File: config.mk
export PLATFORM = ihp-sg13g2
export DESIGN_NAME = mem_stage
export DESIGN_NICKNAME = d
export VERILOG_FILES = /design/src/rtl/mem_stage_pkg.sv /design/src/rtl/mem_lsu_align.sv /design/src/rtl/mem_stage.sv
export SDC_FILE = /design/constraint.sdc
export NUM_CORES = 1
export LEC_CHECK = 0
export ABC_AREA = 1
export BUFFER_PORTS_ARGS = -buffer_cell sg13g2_buf_2
export CAP_MARGIN = 0
export CORE_UTILIZATION = 25
export CTS_BUF_LIST = sg13g2_buf_4 sg13g2_buf_8
export DETAILED_ROUTE_END_ITERATION = 12
export GPL_TIMING_DRIVEN = 0
export PLACE_DENSITY_LB_ADDON = 0.25
export SLEW_MARGIN = 10
export SYNTH_ARGS = -nofsm -noshare
export SYNTH_HDL_FRONTEND = slang
export SYNTH_SLANG_ARGS = --single-unit
File: constraint.sdc
create_clock -name i_clk -period 0.8 [get_ports i_clk]
set_input_delay 0.08 -clock i_clk [delete_from_list [all_inputs] [get_ports i_clk]]
set_output_delay 0.08 -clock i_clk [all_outputs]
set_load 0.03 [all_outputs]
File: src/rtl/mem_stage_pkg.sv
// Shared constants and types for the RV32I memory stage.
// Defines the funct3 load/store encodings, FSM states and the bubble instruction.
package mem_stage_pkg;

  localparam logic [2:0] F3Lb  = 3'b000;
  localparam logic [2:0] F3Lh  = 3'b001;
  localparam logic [2:0] F3Lw  = 3'b010;
  localparam logic [2:0] F3Lbu = 3'b100;
  localparam logic [2:0] F3Lhu = 3'b101;
  localparam logic [2:0] F3Sb  = 3'b000;
  localparam logic [2:0] F3Sh  = 3'b001;
  localparam logic [2:0] F3Sw  = 3'b010;

  // Canonical NOP (add x0, x0, x0) presented by MEM/WB out of reset
  localparam logic [31:0] ResetInst = 32'h00000033;

  typedef enum logic [0:0] {
    StIdle,
    StWait
  } mem_state_e;

  // Halfword on an odd byte, or word not on a 4-byte boundary
  function automatic logic is_misaligned(input logic [2:0] funct3, input logic [1:0] addr_lo);
    logic is_half;
    logic is_word;
    is_half = (funct3[1:0] == 2'b01);
    is_word = (funct3[1:0] == 2'b10);
    return (is_half & addr_lo[0]) | (is_word & (addr_lo != 2'b00));
  endfunction

endpackage

File: src/rtl/mem_lsu_align.sv
// Combinational byte-lane logic: store mask/replication and load lane select/extension.
module mem_lsu_align
  import mem_stage_pkg::*;
(
  input  logic [1:0]  addr_lo,
  input  logic [2:0]  funct3,
  input  logic [31:0] store_data,
  input  logic [31:0] load_word,
  output logic [3:0]  store_mask,
  output logic [31:0] store_wdata,
  output logic [31:0] load_data
);

  logic [7:0]  ld_byte;
  logic [15:0] ld_half;

  always_comb begin
    store_mask  = 4'b0000;
    store_wdata = store_data;
    case (funct3)
      F3Sb: begin
        store_mask  = 4'b0001 << addr_lo;
        store_wdata = {4{store_data[7:0]}};
      end
      F3Sh: begin
        store_mask  = 4'b0011 << {addr_lo[1], 1'b0};
        store_wdata = {2{store_data[15:0]}};
      end
      F3Sw: begin
        store_mask  = 4'b1111;
        store_wdata = store_data;
      end
      default: ;
    endcase
  end

  always_comb begin
    ld_byte   = load_word[{addr_lo, 3'b000} +: 8];
    ld_half   = addr_lo[1] ? load_word[31:16] : load_word[15:0];
    load_data = load_word;
    case (funct3)
      F3Lb:    load_data = {{24{ld_byte[7]}}, ld_byte};
      F3Lh:    load_data = {{16{ld_half[15]}}, ld_half};
      F3Lbu:   load_data = {24'h000000, ld_byte};
      F3Lhu:   load_data = {16'h0000, ld_half};
      default: load_data = load_word;
    endcase
  end

endmodule

File: src/rtl/mem_stage.sv
// RV32I memory stage: data-memory handshake FSM, upstream stall and MEM/WB register.
// Optional misaligned-access trap enabled by defining MEM_MISALIGN_TRAP_EN.
module mem_stage
  import mem_stage_pkg::*;
(
  input  logic        i_clk,
  input  logic        i_rst_n,
  input  logic        i_vld,
  input  logic [31:0] i_res,
  input  logic [31:0] i_dmem_addr,
  input  logic [31:0] i_dmem_wdata,
  input  logic        i_mem_read,
  input  logic        i_mem_write,
  input  logic        i_mem_reg,
  input  logic [2:0]  i_opsel,
  input  logic [4:0]  i_rd_waddr,
  input  logic        i_rd_wen,
  input  logic [31:0] i_inst,
  input  logic [31:0] i_pc,
  input  logic [31:0] i_nxt_pc,
  output logic        o_stall,
  output logic        o_dmem_req,
  input  logic        i_dmem_ready,
  output logic [31:0] o_dmem_addr,
  output logic        o_dmem_ren,
  output logic        o_dmem_wen,
  output logic [31:0] o_dmem_wdata,
  output logic [3:0]  o_dmem_mask,
  input  logic        i_dmem_rvalid,
  input  logic [31:0] i_dmem_rdata,
  output logic        o_vld,
  output logic        o_rd_wen,
  output logic [4:0]  o_rd_waddr,
  output logic [31:0] o_rd_wdata,
  output logic [31:0] o_inst,
  output logic [31:0] o_pc,
  output logic [31:0] o_nxt_pc,
  output logic        o_trap
);

  mem_state_e  state_q, state_d;
  logic        mem_op;
  logic        trap_now;
  logic        access;
  logic        stall;
  logic        dmem_req;
  logic [31:0] load_data;

  assign mem_op = i_vld & (i_mem_read | i_mem_write);

`ifdef MEM_MISALIGN_TRAP_EN
  assign trap_now = mem_op & is_misaligned(i_opsel, i_dmem_addr[1:0]);
`else
  assign trap_now = 1'b0;
`endif

  // A trapping access never reaches memory
  assign access = mem_op & ~trap_now;

  mem_lsu_align u_align (
    .addr_lo     (i_dmem_addr[1:0]),
    .funct3      (i_opsel),
    .store_data  (i_dmem_wdata),
    .load_word   (i_dmem_rdata),
    .store_mask  (o_dmem_mask),
    .store_wdata (o_dmem_wdata),
    .load_data   (load_data)
  );

  always_ff @(posedge i_clk or negedge i_rst_n) begin
    if (!i_rst_n) begin
      state_q <= StIdle;
    end else begin
      state_q <= state_d;
    end
  end

  always_comb begin
    state_d = state_q;
    case (state_q)
      StIdle:  if (access & i_mem_read & i_dmem_ready) state_d = StWait;
      StWait:  if (i_dmem_rvalid) state_d = StIdle;
      default: state_d = StIdle;
    endcase
  end

  always_comb begin
    dmem_req = 1'b0;
    stall    = 1'b0;
    case (state_q)
      StIdle: begin
        dmem_req = access;
        stall    = access & (i_mem_read | ~i_dmem_ready);
      end
      StWait: begin
        stall = ~i_dmem_rvalid;
      end
      default: ;
    endcase
  end

  assign o_stall     = stall & i_rst_n;
  assign o_dmem_req  = dmem_req & i_rst_n;
  assign o_dmem_ren  = o_dmem_req & i_mem_read;
  assign o_dmem_wen  = o_dmem_req & i_mem_write & ~i_mem_read;
  assign o_dmem_addr = {i_dmem_addr[31:2], 2'b00};

  // Stalled cycles insert a bubble so the held entry retires exactly once
  always_ff @(posedge i_clk or negedge i_rst_n) begin
    if (!i_rst_n) begin
      o_vld      <= 1'b0;
      o_rd_wen   <= 1'b0;
      o_rd_waddr <= 5'd0;
      o_rd_wdata <= 32'd0;
      o_inst     <= ResetInst;
      o_pc       <= 32'd0;
      o_nxt_pc   <= 32'd0;
      o_trap     <= 1'b0;
    end else if (stall) begin
      o_vld    <= 1'b0;
      o_rd_wen <= 1'b0;
      o_trap   <= 1'b0;
    end else begin
      o_vld      <= i_vld;
      o_rd_wen   <= i_vld & i_rd_wen & ~trap_now;
      o_rd_waddr <= i_rd_waddr;
      o_rd_wdata <= i_mem_reg ? load_data : i_res;
      o_inst     <= i_inst;
      o_pc       <= i_pc;
      o_nxt_pc   <= i_nxt_pc;
      o_trap     <= trap_now;
    end
  end

endmodule

==> results of run 1 <==
## layout make-up
type | count | area (µm²) | area share
Multi-Input combinational cell | 546 | 4942 | 0.2082
Clock buffer | 49 | 1156 | 0.04869
Timing Repair Buffer | 647 | 8321 | 0.3505
Tie cell | 3 | 21.77 | 0.0009172
Inverter | 138 | 807.4 | 0.03401
Sequential cell | 136 | 6664 | 0.2807
Clock inverter | 8 | 43.55 | 0.001834
Buffer | 86 | 1782 | 0.07506
## how the worst max path moves through the flow
stage             from              to  slack, ns  cells past startpoint
6_report       state_q  o_rd_wdata[23]      -0.38                     14
5_1_grt        state_q         o_stall      -0.48                     10
3_3_place_gp   i_rst_n      o_dmem_wen      -1.48                      4
4_1_cts        state_q         o_stall      -0.39                     10
3_5_place_dp   state_q      o_inst[16]      -1.19                     12
2_1_floorplan  state_q    o_nxt_pc[10]      -0.08                     10
## repair_timing
action,in CTS,in global routing
setup endpoints to repair,181,183
hold endpoints to repair,104,1
resized for setup,244,73
pin swaps,31,35
setup buffers,44,19
## power breakdown
part / internal, µW / switching, µW
sequential: 10200 / 327
clock: 4510 / 2410
combinational: 3060 / 3050
## tightest hold or removal path, cell delays in order
cell	delay, ns
buf_2	0.06
nand2b_1	0.08
o21ai_1	0.06
## metrics by stage
stage                     setup slack [ns]  area (µm²)  cells  hold WS, ns
after CTS                          -0.3922       23010   1599     -0.01077
final                              -0.3798       23740   1613      0.02312
after detailed placement            -1.193       17830   1396       0.2262
after global routing               -0.4792       23740   1613    -0.007932
after global placement              -1.480       17320   1326       0.2235
after floorplan                   -0.07797       13570    912       0.1612
## state kept, by name, summed over array words and instances (netlist names)
name,cells
o_vld,1
o_nxt_pc,32
o_rd_wdata,32
state_q,1
o_pc,32
o_inst,32
o_rd_waddr,5
o_rd_wen,1
## per-layer routing
metal	vias to the layer above	track usage	part of all wire	wire length, µm
Metal1	4310	-	-	-
Metal2	3851	0.2113	0.53	25900
Metal3	201	0.1395	0.45	21960
Metal4	6	0.001919	0.028	1369
Metal5	-	0	0.00085	42
## cells by family after synthesis
kind of cell,Yosys count
and+or+nand+nor,367
buffers and inverters,227
AOI/OAI and AO/OA,171
DFF,136
muxes,8
other,1
## cell usage in the layout (no fill, tap or decap), types with 12 or more instances in the layout
master / count
nor2_2: 31
buf_4: 12
buf_16: 61
nand2_2: 81
buf_8: 91
nand3_1: 38
a21oi_1: 34
nor2_1: 47
nand2_1: 145
buf_1: 109
o21ai_1: 127
inv_1: 135
buf_2: 404
dfrbpq_1: 135
dlygate4sd3_1: 105
==> results.json, run 1 <==
{
  "outcome": "finished with violations",
  "violations": "fanout limit, setup timing",
  "dr.pass1.iters": 5,
  "grt_pass1_vias": 8788,
  "antenna_found_initial": 0,
  "hold_buffers": 105,
  "design.die.area_um2": 71620,
  "die_h_um": 267.6,
  "start_util": 0.2525,
  "drive_gt1_frac": 0.4327,
  "drv_cap": 0,
  "clockBufferDepth": 3,
  "total_power_uw": 23600,
  "synth-main-ff-cell": "dfrbpq_1",
  "place_hpwl_mm": 38.36,
  "cp_cell_sequence": "inv_2, nand2_2, a21oi_2, o21ai_1, nand2_2, buf_8, buf_16, buf_2, buf_16, buf_16, buf_16, nor2_2, nand2_2, nand2_2",
  "grt_max_degree": 17,
  "drt_wl_total_mm": 49.27,
  "tns_ns": -46.16,
  "hp-class": "in -> reg",
  "core_um2": 53570,
  "yosysMostFrequentCell": "nand2_1",
  "synthMuxAreaShare": 0.01073,
  "slew_viol_final": 0,
  "worstMarginPinSlew_ns": 0.2450,
  "worstSetupStartpointType": "flop",
  "tritoncts": "built",
  "period_share": 1.475,
  "clock-skew-final_ns": 0.008262,
  "vias": 8368,
  "port_buffers": 414,
  "hold_viol": 0,
  "r2r-start": "state_q",
  "grt_overflow": 0,
  "fin_nets": 1848,
  "critPathMaxFanout": 8,
  "viasPerCell": 5.188,
  "rows": 61,
  "postLayoutSetupSlackWorst_ns": -0.3798,
  "required_ns": 0.99,
  "cts_sinks": 136,
  "area_growth_pct": 75.47,
  "path_class": "reg -> reg",
  "power.leakage_uw": 2.121,
  "grt_usage": 0.08634,
  "critical_path.slowest_cell": "dfrbpq_2",
  "syn_avg_cell_area_um2": 14.87,
  "hold_depth": 3,
  "grt_first_pass_wirelength_mm": 69.16,
  "end_kind": "flop",
  "ios": 449,
  "fillers": 3235,
  "synth_warnings": 1,
  "p_per_area_nw_per_um2": 994.1,
  "period_needed_ns": 1.180,
  "drv_fanout": 1,
  "ys_ff_latch": 136,
  "synth_xor_area_frac": 0,
  "crit_family": "buffers and inverters",
  "diodes": 0,
  "finalCoreUtilization": 0.4431,
  "clk_pin_slew_ns": 0.03,
  "synth-compound-area-share": 0.1163,
  "max_freq_mhz": 847.6,
  "reg2reg_depth": 14,
  "cp.buffers_inverters": 7,
  "syn_inst": 910,
  "drt_iter0_markers": 489,
  "numCtsBuffers": 49,
  "netlist_area_um2": 13530,
  "synth.top_cell.area_share": 0.4925,
  "reg2reg_to": "o_rd_wdata[23]",
  "ys_seq_area_frac": 0.4925,
  "setup_viol": 167,
  "rsz0062_at_grt": "yes",
  "root_buffer": "buf_8",
  "htree_levels": 5,
  "taps": 0,
  "maxSlewHeadroom": 0.9023,
  "ant_nets": 0,
  "wire_per_inst_um": 30.54,
  "die_w_um": 267.6,
  "clk_latency_ns": 0.30,
  "synth.top_cells.by_area": "dfrbpq_1 49%, nand2_1 9.7%, o21ai_1 8.5%",
  "yosys.area_share.simple": 0.2209,
  "drc": 0,
  "synthTopCellsByCount": "180 x nand2_1, 136 x dfrbpq_1, 131 x inv_1, 127 x o21ai_1, 73 x nor2_1",
  "slowest_delay_ns": 0.19,
  "ir_drop_uv": 38050,
  "synth_comb_area_leader": "simple AND/OR/NAND/NOR gates",
  "yosys.area.top_type": "dfrbpq_1",
  "worstPathArrival_ns": 1.37,
  "reg2reg_slack_ns": -0.38,
  "gp_congestion": 0.6002,
  "hold_path_startpoint": "i_dmem_rvalid",
  "yosysUniqueCellTypes": 27,
  "min_to": "state_q"
}
No activity file was read; power rests on OpenSTA's default activity.
==> inputs of run 2 (changes only) <==
--- a/constraint.sdc
+++ b/constraint.sdc
@@ -3,2 +3,2 @@
 set_output_delay 0.08 -clock i_clk [all_outputs]
-set_load 0.03 [all_outputs]
+set_load 0.005 [all_outputs]
==> results.json, run 2 (same netlist as run 1, synthesis figures left out) <==
{
  "start_util": 0.2525,
  "final_common_cell": "buf_2",
  "hold_viol": 0,
  "drv_cap": 0,
  "area_growth_pct": 73.03,
  "end_kind": "flop",
  "power.leakage_uw": 2.118,
  "die_h_um": 267.6,
  "htree_levels": 5,
  "drt_iter0_markers": 469,
  "tritoncts": "built",
  "critPathLaunch": "state_q",
  "clk_latency_ns": 0.30,
  "r2r-start": "state_q",
  "clockBufferDepth": 3,
  "ir_drop_uv": 14940,
  "gp_congestion": 0.6030,
  "worstMarginPinSlew_ns": 0.2517,
  "maxSlewHeadroom": 0.8996,
  "ant_nets": 0,
  "hp-class": "in -> reg",
  "hold_buffers": 106,
  "layout_common_cells": "421 x buf_2, 135 x dfrbpq_1, 134 x inv_1, 127 x o21ai_1, 124 x nand2_1",
  "drc": 0,
  "postLayoutSetupSlackWorst_ns": -0.4447,
  "drt_wl_total_mm": 48.92,
  "fin_nets": 1850,
  "vias": 8347,
  "rows": 61,
  "dr.pass1.iters": 5,
  "grt_overflow": 0,
  "fillers": 3292,
  "grt_pass1_vias": 9046,
  "port_buffers": 414,
  "period_needed_ns": 1.245,
  "wire_per_inst_um": 30.29,
  "total_power_uw": 22390,
  "required_ns": 0.97,
  "cts_sinks": 136,
  "setup_viol": 167,
  "die_w_um": 267.6,
  "numCtsBuffers": 49,
  "violations": "fanout limit, setup timing",
  "drv_fanout": 1,
  "antenna_found_initial": 0,
  "design.die.area_um2": 71620,
  "outcome": "finished with violations",
  "grt_usage": 0.08655,
  "slew_viol_final": 0,
  "clk_pin_slew_ns": 0.03,
  "diodes": 0,
  "hold_ws_ns": 0.01210,
  "hold_path_startpoint": "i_dmem_rvalid",
  "rsz0062_at_grt": "yes",
  "clock-skew-final_ns": 0.006886,
  "p_per_area_nw_per_um2": 956.3,
  "place_hpwl_mm": 38.11,
  "core_um2": 53570,
  "taps": 0,
  "ios": 449,
  "viasPerCell": 5.168,
  "root_buffer": "buf_8",
  "drive_gt1_frac": 0.4477,
  "period_share": 1.556,
  "worstSetupStartpointType": "flop",
  "critPathMaxFanout": 8,
  "path_class": "reg -> reg",
  "max_freq_mhz": 803.4,
  "grt_first_pass_wirelength_mm": 69.78,
  "grt_max_degree": 17,
  "worstPathArrival_ns": 1.42
}
run 2: changes by cell type in the layout (fill, tap and decap cells not counted), sizes merged:
cell / previous run / this run
dlygate4sd3: 105 / 106
buf: 677 / 678
run 2: final cells by class:
class,count,area [µm²],area share
timing repair buffer,652,8225,0.3514
sequential,136,6664,0.2847
multi-input combinational,546,5008,0.2139
buffer,83,1484,0.06341
clock buffer,49,1156,0.04938
inverter,138,805.6,0.03442
clock inverter,8,43.55,0.001860
tie,3,21.77,0.0009302
run 2: metal layers:
layer,part of all wire,up-vias,wire length (µm),GRT usage
Metal4,0.022,0,1057,0.0005398
Metal3,0.46,146,22330,0.1426
Metal2,0.52,3882,25540,0.2097
Metal5,0,-,0,0
Metal1,-,4319,-,-
run 2: worst paths after layout:
check	end	slack [ns]	depth (start not counted)
worst max-delay path	o_nxt_pc[21]	-0.44	13
worst min-delay path	state_q	0.01	3
worst max register to register	o_nxt_pc[21]	-0.44	13
worst min register to register	o_nxt_pc[14]	0.28	2
max in group asynchronous	o_nxt_pc[30]	0.03	4
min in group asynchronous	o_rd_wdata[0]	0.21	2
run 2: what timing repair did:
action | in CTS | in global routing
setup buffers | 54 | 23
endpoints found under the hold margin | 105 | 1
gates cloned | 0 | 0
setup endpoints to repair | 217 | 168
pin swaps | 31 | 33
gates resized for setup | 215 | 81
run 2: stage by stage:
step / setup WS, ns / instances / TNS [ns] / util / instance area, µm²
2_1_floorplan: -0.07425 / 912 / -8.450 / - / 13580
3_3_place_gp: -1.463 / 1326 / -215.62 / 0.3237 / 17340
3_5_place_dp: -1.313 / 1397 / -188.79 / 0.3333 / 17850
4_1_cts: -0.3962 / 1611 / -47.67 / 0.4268 / 22860
5_1_grt: -0.5197 / 1615 / -62.30 / 0.4370 / 23410
6_report: -0.4447 / 1615 / -48.36 / 0.4370 / 23410
run 2: power breakdown:
part | total [µW] | switching (µW) | internal (µW)
Sequential | 10600 | 344 | 10200
Clock | 6910 | 2400 | 4510
Combinational | 4890 | 2000 | 2890
Total | 22400 | 4750 | 17600
run 2: critical path, cell delays in order, from the launching register on:
cell and delay [ns]:
dfrbpq_2 0.19, inv_2 0.03, nand2_2 0.04, a21oi_2 0.03, o21ai_1 0.06, nand2_2 0.07
buf_8 0.10, buf_16 0.08, buf_16 0.07, buf_16 0.08, buf_2 0.11, buf_8 0.09
buf_16 0.08, o21ai_1 0.09
==> inputs of run 3 (changes only) <==
PLACE_DENSITY_LB_ADDON = unset   (was 0.25)
SETUP_SLACK_MARGIN = 0.4   (was unset)
==> results.json, run 3 (same netlist as run 1, synthesis figures left out) <==
{
  "power.leakage_uw": 2.111,
  "p_switching_uw": 5043,
  "rsz0062_at_grt": "yes",
  "tritoncts": "built",
  "hold_viol": 101,
  "die_w_um": 267.6,
  "path_common_cell": "buf_1",
  "place_hpwl_mm": 39.39,
  "ant_nets": 0,
  "postLayoutSetupSlackWorst_ns": -0.4926,
  "antenna_found_initial": 0,
  "root_buffer": "buf_8",
  "period_needed_ns": 1.293,
  "gp_congestion": 0.6081,
  "numCtsBuffers": 49,
  "p_comb_frac": 0.241,
  "drive_gt1_frac": 0.5147,
  "port_buffers": 414,
  "start_util": 0.2525,
  "drv_cap": 0,
  "htree_levels": 5,
  "ios": 449,
  "worstSetupStartpointType": "flop",
  "grt_pass1_vias": 8657,
  "grt_first_pass_wirelength_mm": 70.00,
  "reg2reg_slack_ns": -0.49,
  "path_depth": 16,
  "drt_wl_total_mm": 50.61,
  "violations": "hold timing, fanout limit, setup timing",
  "layout_common_cells": "378 x buf_2, 207 x buf_1, 158 x buf_8, 133 x inv_1, 127 x o21ai_1",
  "reg2reg_depth": 16,
  "clock-skew-final_ns": 0.006544,
  "diodes": 0,
  "period_share": 1.616,
  "hold_depth": 2,
  "crit_family": "buffers and inverters",
  "p_per_area_nw_per_um2": 972.7,
  "drt_iter0_markers": 471,
  "final_common_cell": "buf_2",
  "critical_path.slowest_cell": "dfrbpq_2",
  "clk_latency_ns": 0.30,
  "grt_usage": 0.08777,
  "grt_overflow": 0,
  "wl_metal4_mm": 1.556,
  "maxSlewHeadroom": 0.9096,
  "wire_per_inst_um": 30.94,
  "area_growth_pct": 77.64,
  "clk_pin_slew_ns": 0.03,
  "metal3_usage": 0.1403,
  "design.die.area_um2": 71620,
  "reg2reg_to": "state_q",
  "worstMarginPinSlew_ns": 0.2267,
  "netSwitchingFraction": 0.2157,
  "dr.pass1.iters": 5,
  "cp.buffers_inverters": 14,
  "grt.busiest_layer": "Metal2",
  "rows": 61,
  "wl_metal3_mm": 22.20,
  "taps": 0,
  "cp_cell_sequence": "inv_2, nand2_2, buf_1, buf_1, buf_1, buf_1, buf_1, buf_1, buf_1, buf_1, buf_1, buf_1, buf_1, buf_1, buf_1, o21ai_1",
  "required_ns": 0.97,
  "p_clk_frac": 0.299,
  "vias": 8638,
  "metal2Wirelength_mm": 26.86,
  "die_h_um": 267.6,
  "worstPathArrival_ns": 1.47,
  "grt_util_metal4": 0.001739,
  "drc": 0,
  "r2r-start": "state_q",
  "hold_path_startpoint": "i_inst[5]",
  "cts_sinks": 136,
  "end_kind": "flop",
  "hold_ws_ns": -0.07356,
  "metal2_usage": 0.2169,
  "critPathMaxFanout": 2,
  "core_um2": 53570,
  "path_class": "reg -> reg",
  "total_power_uw": 23380,
  "ir_drop_uv": 27500,
  "slew_viol_final": 0,
  "viasPerCell": 5.280,
  "clockBufferDepth": 3,
  "slowest_delay_ns": 0.18,
  "dp_slack_ns": -1.484,
  "max_freq_mhz": 773.6,
  "p_seq_frac": 0.460,
  "drv_fanout": 1,
  "grt_max_degree": 17,
  "setup_viol": 168,
  "p_int_uw": 18330,
  "min_to": "o_inst[5]",
  "outcome": "finished with violations",
  "fin_nets": 1871,
  "hp-class": "in -> reg"
}
[run 3: through the flow]
| step | setup TNS (ns) | instance area, µm² | std cells | utilization | hold WS [ns] |
|---|---|---|---|---|---|
| after floorplan | -8.450 | 13700 | 912 | - | 0.1612 |
| after global placement | -205.74 | 17450 | 1326 | 0.3258 | 0.2257 |
| after detailed placement | -226.25 | 17980 | 1398 | 0.3356 | 0.2284 |
| after CTS | -54.15 | 22400 | 1544 | 0.4182 | -0.09965 |
| after global routing | -75.10 | 24030 | 1636 | 0.4486 | -0.09696 |
| final | -57.96 | 24030 | 1636 | 0.4486 | -0.07356 |
[run 3: how the worst max path moves through the flow]
stage,startpoint,to,slack (ns)
floorplan,state_q,o_nxt_pc[10],-0.07
global placement,i_rst_n,o_dmem_wen,-1.43
detailed placement,state_q,o_inst[30],-1.48
CTS,state_q,o_nxt_pc[16],-0.43
global route,state_q,o_pc[16],-0.59
finish,state_q,state_q,-0.49
[run 3: power groups by stage]
| stage | combinational [µW] | sequential [µW] | clock [µW] |
|---|---|---|---|
| after global placement | 3370 | 10600 | 0 |
| after global routing | 6020 | 10800 | 7470 |
| after CTS | 4890 | 10600 | 7110 |
| after floorplan | 1520 | 10600 | 0 |
| after detailed placement | 3590 | 10600 | 0 |
| final | 5640 | 10800 | 6980 |
[run 3: cell type report]
type / instances / area (µm²)
buffer: 89 / 1751
clock buffer: 49 / 1156
clock inverter: 8 / 43.55
fill: 3188 / 29540
inverter: 138 / 807.4
multi-input combinational: 546 / 5053
sequential: 136 / 6817
tie: 3 / 21.77
timing repair buffer: 667 / 8383
[run 3: what timing repair did]
| action | 4_1_cts | 5_1_grt |
|---|---|---|
| resized for setup | 354 | 136 |
| pin swaps | 28 | 28 |
| endpoints found under the setup margin | 440 | 329 |
| setup buffers | 88 | 91 |
| hold buffers | 1 | 1 |
| gates cloned | 0 | 0 |
| hold endpoints to repair | 104 | 104 |
[run 3: layer usage]
metal | up-vias | share of wire
Metal5 | - | 0
Metal4 | 0 | 0.031
Metal3 | 196 | 0.44
Metal2 | 4092 | 0.53
Metal1 | 4350 | -
